==> config.mk <==
export PLATFORM = ihp-sg13g2
export DESIGN_NAME = sr_ff_driver
export DESIGN_NICKNAME = d
export VERILOG_FILES = /design/src/rtl/sr_ff_driver.sv
export SDC_FILE = /design/constraint.sdc
export NUM_CORES = 1
export LEC_CHECK = 0
export BUFFER_PORTS_ARGS = -buffer_cell sg13g2_buf_2
export CAP_MARGIN = 20
export CORE_ASPECT_RATIO = 1.4
export CORE_UTILIZATION = 41
export CTS_CLUSTER_DIAMETER = 30
export DETAILED_ROUTE_END_ITERATION = 16
export PLACE_DENSITY = 0.75
export REMOVE_ABC_BUFFERS = 1
export SYNTH_ARGS = -nofsm -noshare
export SYNTH_HDL_FRONTEND = slang
export SYNTH_SLANG_ARGS = --single-unit
==> constraint.sdc <==
create_clock -name CLK -period 2.5 [get_ports CLK]
set_input_delay 0.125 -clock CLK [delete_from_list [all_inputs] [get_ports CLK]]
set_output_delay 0.125 -clock CLK [all_outputs]
set_load 0.1 [all_outputs]
==> src/rtl/sr_ff_driver.sv <==
// -----------------------------------------------------------------------------
// sr_ff_driver
//
// Writes single bits of an external bank of SR flip-flops and confirms each
// write through the Q readback. A request names one flip-flop and the value it
// should hold. If the readback already shows that value, nothing is driven.
// Otherwise the driver pulses S (to set) or R (to clear) for one cycle, checks
// the readback, and re-drives up to MAX_RETRY more times before it gives up.
// The outcome is reported as a one-cycle DONE or ERR pulse, together with the
// number of re-drives that were used.
//
// Ports
//   CLK        sole clock, rising edge
//   RST        synchronous, active-high reset
//   REQ_VALID  a write request is present
//   REQ_READY  driver is idle and can accept a request
//   REQ_IDX    index of the target flip-flop
//   REQ_VAL    value the target flip-flop should hold
//   S, R       registered set / reset excitation to the bank (all-zero = hold)
//   Q_FB       Q readback from the bank
//   DONE       one-cycle pulse: target bit verified
//   ERR        one-cycle pulse: bad index, or re-drives exhausted
//   RETRIES    re-drives used by the last completed request, held until the
//              next completion
// -----------------------------------------------------------------------------
module sr_ff_driver #(
    parameter int WIDTH     = 8,   // flip-flops in the bank, 2..32
    parameter int MAX_RETRY = 3    // re-drives after the first failed check, 0..15
) (
    input  logic                     CLK,
    input  logic                     RST,
    input  logic                     REQ_VALID,
    output logic                     REQ_READY,
    input  logic [$clog2(WIDTH)-1:0] REQ_IDX,
    input  logic                     REQ_VAL,
    output logic [WIDTH-1:0]         S,
    output logic [WIDTH-1:0]         R,
    input  logic [WIDTH-1:0]         Q_FB,
    output logic                     DONE,
    output logic                     ERR,
    output logic [3:0]               RETRIES
);

    localparam int         IDX_W       = $clog2(WIDTH);
    localparam logic [3:0] RETRY_LIMIT = 4'(MAX_RETRY);

    // Four states in a 2-bit code: every encoding is a legal state.
    typedef enum logic [1:0] {
        IDLE  = 2'b00,
        DRIVE = 2'b01,
        CHECK = 2'b10,
        RESP  = 2'b11
    } state_t;

    state_t           state;
    state_t           state_nxt;

    // Request captured on accept; REQ_IDX / REQ_VAL are ignored afterwards.
    logic [IDX_W-1:0] idx_q;
    logic             val_q;

    // Re-drives performed so far for the request in flight.
    logic [3:0]       attempt_q;
    logic [3:0]       attempt_nxt;

    logic             accept;
    logic             idx_ok;
    logic             req_bit;
    logic             cur_bit;
    logic             resp_err_nxt;
    logic [3:0]       retries_nxt;
    logic [IDX_W-1:0] drive_idx;
    logic             drive_val;
    logic [WIDTH-1:0] drive_mask;

    assign REQ_READY = (state == IDLE);
    assign accept    = REQ_VALID && REQ_READY;

    // The index field can encode values past the bank when WIDTH is not a
    // power of two; those requests are rejected without touching S/R.
    assign idx_ok    = 32'(REQ_IDX) < 32'(WIDTH);

    // Readback of the requested bit at accept time, and of the latched target
    // bit while checking.
    assign req_bit   = Q_FB[REQ_IDX];
    assign cur_bit   = Q_FB[idx_q];

    // One-hot select of the bit about to be driven. On the accept edge the
    // target comes straight from the request, since idx_q is not loaded yet.
    assign drive_mask = {{(WIDTH-1){1'b0}}, 1'b1} << drive_idx;

    // -------------------------------------------------------------------------
    // Next-state and response decode
    // -------------------------------------------------------------------------
    always_comb begin
        // NOTE: every signal gets a value before the case statement, so no
        // path through the block leaves one unassigned and no latch is inferred.
        state_nxt    = state;
        attempt_nxt  = attempt_q;
        resp_err_nxt = 1'b0;
        retries_nxt  = attempt_q;
        drive_idx    = idx_q;
        drive_val    = val_q;

        case (state)
            IDLE: begin
                if (accept) begin
                    drive_idx   = REQ_IDX;
                    drive_val   = REQ_VAL;
                    attempt_nxt = 4'd0;
                    retries_nxt = 4'd0;
                    if (!idx_ok) begin
                        state_nxt    = RESP;
                        resp_err_nxt = 1'b1;
                    end else if (req_bit == REQ_VAL) begin
                        // Already holds the requested value: nothing to drive.
                        state_nxt = RESP;
                    end else begin
                        state_nxt = DRIVE;
                    end
                end
            end

            DRIVE: state_nxt = CHECK;

            CHECK: begin
                if (cur_bit == val_q) begin
                    state_nxt = RESP;
                end else if (attempt_q < RETRY_LIMIT) begin
                    attempt_nxt = attempt_q + 4'd1;
                    state_nxt   = DRIVE;
                end else begin
                    state_nxt    = RESP;
                    resp_err_nxt = 1'b1;
                end
            end

            RESP: state_nxt = IDLE;

            default: state_nxt = IDLE;
        endcase
    end

    // -------------------------------------------------------------------------
    // State, request capture and registered outputs
    //
    // S, R, DONE, ERR and RETRIES are loaded from the next-state decode, so
    // they are valid during the cycle the FSM spends in DRIVE / RESP.
    // S and R come from one mask gated by opposite senses of drive_val, so no
    // bit can ever see both set and reset at once.
    // -------------------------------------------------------------------------
    always_ff @(posedge CLK) begin
        // NOTE: state is updated with non-blocking assignments so that every
        // register samples values from before the edge, in any order.
        if (RST) begin
            state     <= IDLE;
            idx_q     <= '0;
            val_q     <= 1'b0;
            attempt_q <= 4'd0;
            S         <= '0;
            R         <= '0;
            DONE      <= 1'b0;
            ERR       <= 1'b0;
            RETRIES   <= 4'd0;
        end else begin
            state     <= state_nxt;
            attempt_q <= attempt_nxt;

            if (accept) begin
                idx_q <= REQ_IDX;
                val_q <= REQ_VAL;
            end

            if (state_nxt == DRIVE) begin
                S <= drive_val ? drive_mask : '0;
                R <= drive_val ? '0 : drive_mask;
            end else begin
                S <= '0;
                R <= '0;
            end

            DONE <= (state_nxt == RESP) && !resp_err_nxt;
            ERR  <= (state_nxt == RESP) &&  resp_err_nxt;

            if (state_nxt == RESP) begin
                RETRIES <= retries_nxt;
            end
        end
    end

endmodule
### Word level (Yosys, flattened, before mapping)

Cells that the tools add are included.

| word-level totals | value |
|---|---|
| input port bits | 15 |
| logic and storage cells | 55 |
| flip-flop bits (word level) | 32 |
| output and inout port bits | 23 |

| cells by class | value |
|---|---|
| order comparisons | 3 |
| muxes and demuxes | 21 |
| $add $sub $neg | 1 |
| bitwise gates (word level) | 2 |
| eq/ne operators | 9 |
| shifts and indexed selects | 1 |
| reduce and logical (&&, ||, !) cells | 9 |

Operators by type and width:

| operator | number |
|---|---|
| 4-bit two-way mux | 4 |
| 3-bit by 4-bit less-than comparator with 1-bit output, second input constant | 2 |
| 2-bit two-way mux | 4 |
| 2-bit case mux with 4 select lines | 1 |
| 4-bit case mux with 2 select lines | 1 |
| 1-bit by 3-bit left shift with 8-bit output, first input constant | 1 |
| 1-bit two-way mux | 7 |
| 1-bit binary-select mux with 3-bit select | 2 |
| 2-bit equality test, second input constant | 3 |
| 3-bit two-way mux | 2 |
| 3-bit OR reduction | 2 |
| 4-bit by 1-bit adder with 4-bit output, second input constant | 1 |
| 2-bit by 1-bit equality test with 1-bit output, second input constant | 2 |
| 4-bit by 2-bit less-than comparator with 1-bit output, second input constant | 1 |
| 2-bit != test, second input constant | 2 |
| 1-bit logical AND | 3 |
| 3-bit AND reduction | 1 |
| 1-bit equality test | 2 |
| 2-bit zero test | 1 |
| 1-bit NOT | 2 |
| 2-bit nonzero test | 1 |
| 1-bit zero test | 1 |

### Depth between registers and ports, before layout

| depth | value |
|---|---|
| depth after elaboration | 9 |
| depth in mapped cells | 8 |
| gate-level depth less buffers | 5 |

### Worst setup path after synthesis

OpenSTA, ideal clock, no wires.

| timing path | value |
|---|---|
| kind | flip-flop to flip-flop |
| start | register state[1] |
| end | register S[1] |
| path slack | 0.977 ns |
| path buffers | 1 |
| cell stages (with the launch flop) | 7 |
| library setup time | 0.141 ns |
| data arrival time | 1.382 ns |
| data required time | 2.359 ns |
| cells stage by stage | dfrbpq_1 > nor2_2 > nand2_1 > and2_1 > a21o_1 > buf_2 > nor4_1 |

| between the ends | value |
|---|---|
| cells in the longest elaborated chain, start to end | 7 |
| elaborated cells between the ends (all ways) | 16 |

Ends and longest elaborated chain:

| element | RTL line | source |
|---|---|---|
| from (decl) | 55 | `state_t state;` |
| from (signal assigned) | 166 | `state <= state_nxt;` |
| 2-bit zero test * | 76 | `assign REQ_READY = (state == IDLE);` |
| named net REQ_READY | 33 | `output logic REQ_READY,` |
| 1-bit logical AND | 77 | `assign accept = REQ_VALID && REQ_READY;` |
| 2-bit two-way mux | 107 | `if (accept) begin` |
| 2-bit case mux with 4 select lines | 105 | `case (state)` |
| 2-bit by 1-bit equality test with 1-bit output | 174 | `if (state_nxt == DRIVE) begin` |
| 1-bit NOT (no source line) | -- |  |
| 3-bit OR reduction (no source line) | -- |  |
| to (signal assigned) | 175 | `S <= drive_val ? drive_mask : '0;` |
| to (decl) | 36 | `output logic [WIDTH-1:0] S,` |

Mark *: on every way through the listed nets, which the timed path passes. The rest lies on a longest branch.
A chain may end at the register's enable or synchronous reset.

### Worst setup path after layout

| timing path | value |
|---|---|
| start | register idx_q[0] |
| end | register R[6] |

| between the ends | value |
|---|---|
| cells in the longest elaborated chain, start to end | 8 |
| elaborated cells between the ends (all ways) | 11 |

Ends and longest elaborated chain:

| element | RTL line | source |
|---|---|---|
| from (decl) | 59 | `logic [IDX_W-1:0] idx_q;` |
| from (signal assigned) | 157 | `idx_q <= '0;` |
| from (signal assigned) | 170 | `idx_q <= REQ_IDX;` |
| 1-bit binary-select mux with 3-bit select | 86 | `assign cur_bit = Q_FB[idx_q];` |
| 1-bit two-way mux (not written as such) | 86 |  |
| 1-bit equality test | 127 | `if (cur_bit == val_q) begin` |
| 2-bit two-way mux | 127 |  |
| 2-bit case mux with 4 select lines | 105 |  |
| 2-bit by 1-bit equality test with 1-bit output | 174 |  |
| 1-bit NOT (no source line) | -- |  |
| 3-bit OR reduction (no source line) | -- |  |
| to (signal assigned) | 176 | `R <= drive_val ? '0 : drive_mask;` |
| to (decl) | 37 | `output logic [WIDTH-1:0] R,` |

Several ways; a longest one is shown, not always the timed one. The select of a mux whose other input is x is not followed.

==> results.toml <==
[status]
status = "complete, no violations"

[yosys]
syn-instance-count = 154
yosysTopAreaCell = "dfrbpq_1"
yosys_warnings = 1
synth-seq-area-share_pct = 52.5
synth.top_cell.area_share_pct = 52.5
synth.cell_area_um2 = 2990
yosysUniqueCellTypes = 31
synth_seq_cells = 32
syn_avg_cell_area_um2 = 19.4
synthTopCellsByArea = "dfrbpq_1 52%, mux2_1 6.1%, nor4_1 5.5%, a21oi_1 3.3%, buf_16 3.0%"

[floorplanning]
nWellTaps = 0
dieArea_um2 = 14600
start_util_pct = 42.5
fp-row-count = 26
die_h_um = 136
die_w_um = 107
core_um2 = 7030
pin_count = 38

[sta]
worst_pin_slew_ns = 0.231
hold_viol = 0
slew_headroom_pct = 90.8
clock_skew_ns = 0.00559
final.period_utilization_pct = 64.1
final.setup.tns_ns = 0
clock.fmax_mhz = 624
period_minus_slack_ns = 1.60
slew_viol_final = 0
rsz0062_at_grt = "false"
setup_viol = 0
fanout_violations = 0

[clocking]
cts_tree = "built"
clock-sinks = 32
numCtsBuffers = 9
ctsResizeCount = 0
clock_latency_ns = 0.22
postCtsSetupBuffers = 0
h-tree-depth = 3
path_clk_slew_ns = 0.04
cts_root_buffer = "buf_4"
ctsLongestPathBuffers = 2
hold_buffers = 0

[finish]
area_growth_pct = 19.2
n_fill_cell = 415
layout_commonest_cell = "buf_2"
fin_nets = 247
final_cell_mix = "37 x buf_2, 32 x dfrbpq_1, 32 x tiehi, 15 x nor4_1"
antenna_cells = 0
layout-drive-gt1-share_pct = 22.2
fin_cells = 230

[worst_setup_path]
reg2reg_slack_ns = 0.90
setup.worst_path.start_class = "flip-flop"
crit_type = "flip-flop to flip-flop"
critPathRequiredTime_ns = 2.56
cp.arrival_ns = 1.66
critPathMaxFanout = 8
end_kind = "flip-flop"

[placed_design]
port_buffers = 37
dpl.hpwl_um = 4260
place_inst = 221
gp_congestion = 0.495

[detailed_routing]
drtIter0Drc = 69
drtAntennaViolNets = 0
wl_per_cell_um = 22.7
vias_per_cell = 5.55
dr.pass1.iters = 4
routed_wl_um = 5220
vias = 1276
drc = 0

[power]
p_leak_nw = 231
vdd_ir_drop_max_v = 0.00171
power.density_nw_per_um2 = 326

[global_route]
gr-total-overflow = 0
grt_pass1_vias = 1303
antenna_found_initial = 0
grt_pass1_wl_um = 8160
grt_start_max_net_pins = 9
grtUsageTotal_pct = 5.37

[min_path]
hold_class = "primary input to flip-flop"

[flow_run]
timing.max_cap.violations = 0
## sequential cells by signal, indices dropped and copies added (netlist names)
name       cells
R              8
S              8
RETRIES        4
attempt_q      4
idx_q          3
state          2
DONE           1
ERR            1
val_q          1
## area by class of cell
| cell class | count | area [um2] | area share (%) |
|---|---|---|---|
| inverters | 6 | 32.7 | 0.917 |
| multi-input cells | 107 | 1210 | 34.0 |
| tie cells | 32 | 232 | 6.52 |
| repair buffers | 44 | 386 | 10.9 |
| clock buffers | 9 | 131 | 3.67 |
| flip-flops and latches | 32 | 1570 | 44.0 |
## final timing paths
kind | cells past startpoint | to | from
worst max-delay path | 7 | R[6]$_SDFF_PP0_ | idx_q[0]$_SDFF_PP0_
worst min-delay path | 2 | idx_q[1]$_SDFF_PP0_ | RST
worst max register to register | 7 | R[6]$_SDFF_PP0_ | idx_q[0]$_SDFF_PP0_
worst min register to register | 1 | attempt_q[3]$_SDFFE_PP0P_ | attempt_q[3]$_SDFFE_PP0P_
## cells in the mapped netlist (all sizes together)
cell type and number:
and2 5, mux2 12, nand2b 1, nor2 10
dfrbpq 32, and3 4, tiehi 1, inv 6
nand4 1, xnor2 2, buf 8, nand2 11
o21ai 6, nor2b 7, mux4 2, a221oi 2
nand3 8, nor4 16, a21oi 11, a21o 2
nand3b 2, nor3 3, a22oi 1, or3 1
## through the flow
step	power (mW)	setup slack [ns]	cell area [um2]	hold WS, ns	utilization, %
2_1_floorplan	0.870	0.954	3040	0.178	-
3_3_place_gp	0.918	0.990	3430	0.277	48.8
3_5_place_dp	0.924	0.928	3430	0.277	48.8
4_1_cts	1.17	0.907	3560	0.0875	50.6
5_1_grt	1.21	0.782	3560	0.0970	50.6
6_report	1.16	0.896	3560	0.0984	50.6
## routing by layer
layer	wire length, um	global-route usage, %	vias up	part of all wire, %
Metal1	-	-	705	-
Metal2	3110	15.6	551	60
Metal3	1980	6.95	20	38
Metal4	131	0	0	2.5
Metal5	0	0	-	0
## cells by family (layout without fill, tap and decap cells)
logic type,after synthesis,count (layout),synth area share (%)
flip-flops,32,32,52.5
AND/OR/NAND/NOR,69,69,22.2
other,1,32,0.243
AO/OA/AOI/OAI,22,22,7.35
buffers and inverters,14,59,6.74
multiplexers,14,14,9.96
XOR/XNOR,2,2,0.972
## worst max-delay path: stages (launching register included)
cell      delay, ns
dfrbpq_1       0.23
buf_1          0.15
mux2_1         0.19
mux4_1         0.25
mux2_2         0.19
o21ai_1        0.08
buf_1          0.15
nor4_1         0.20
## where the power goes
part	switching [mW]	internal, mW
Combinational	0.128	0.0625
Clock	0.111	0.131
Sequential	0.0100	0.717
Total	0.249	0.911
Power figures use the tool's default switching activity.
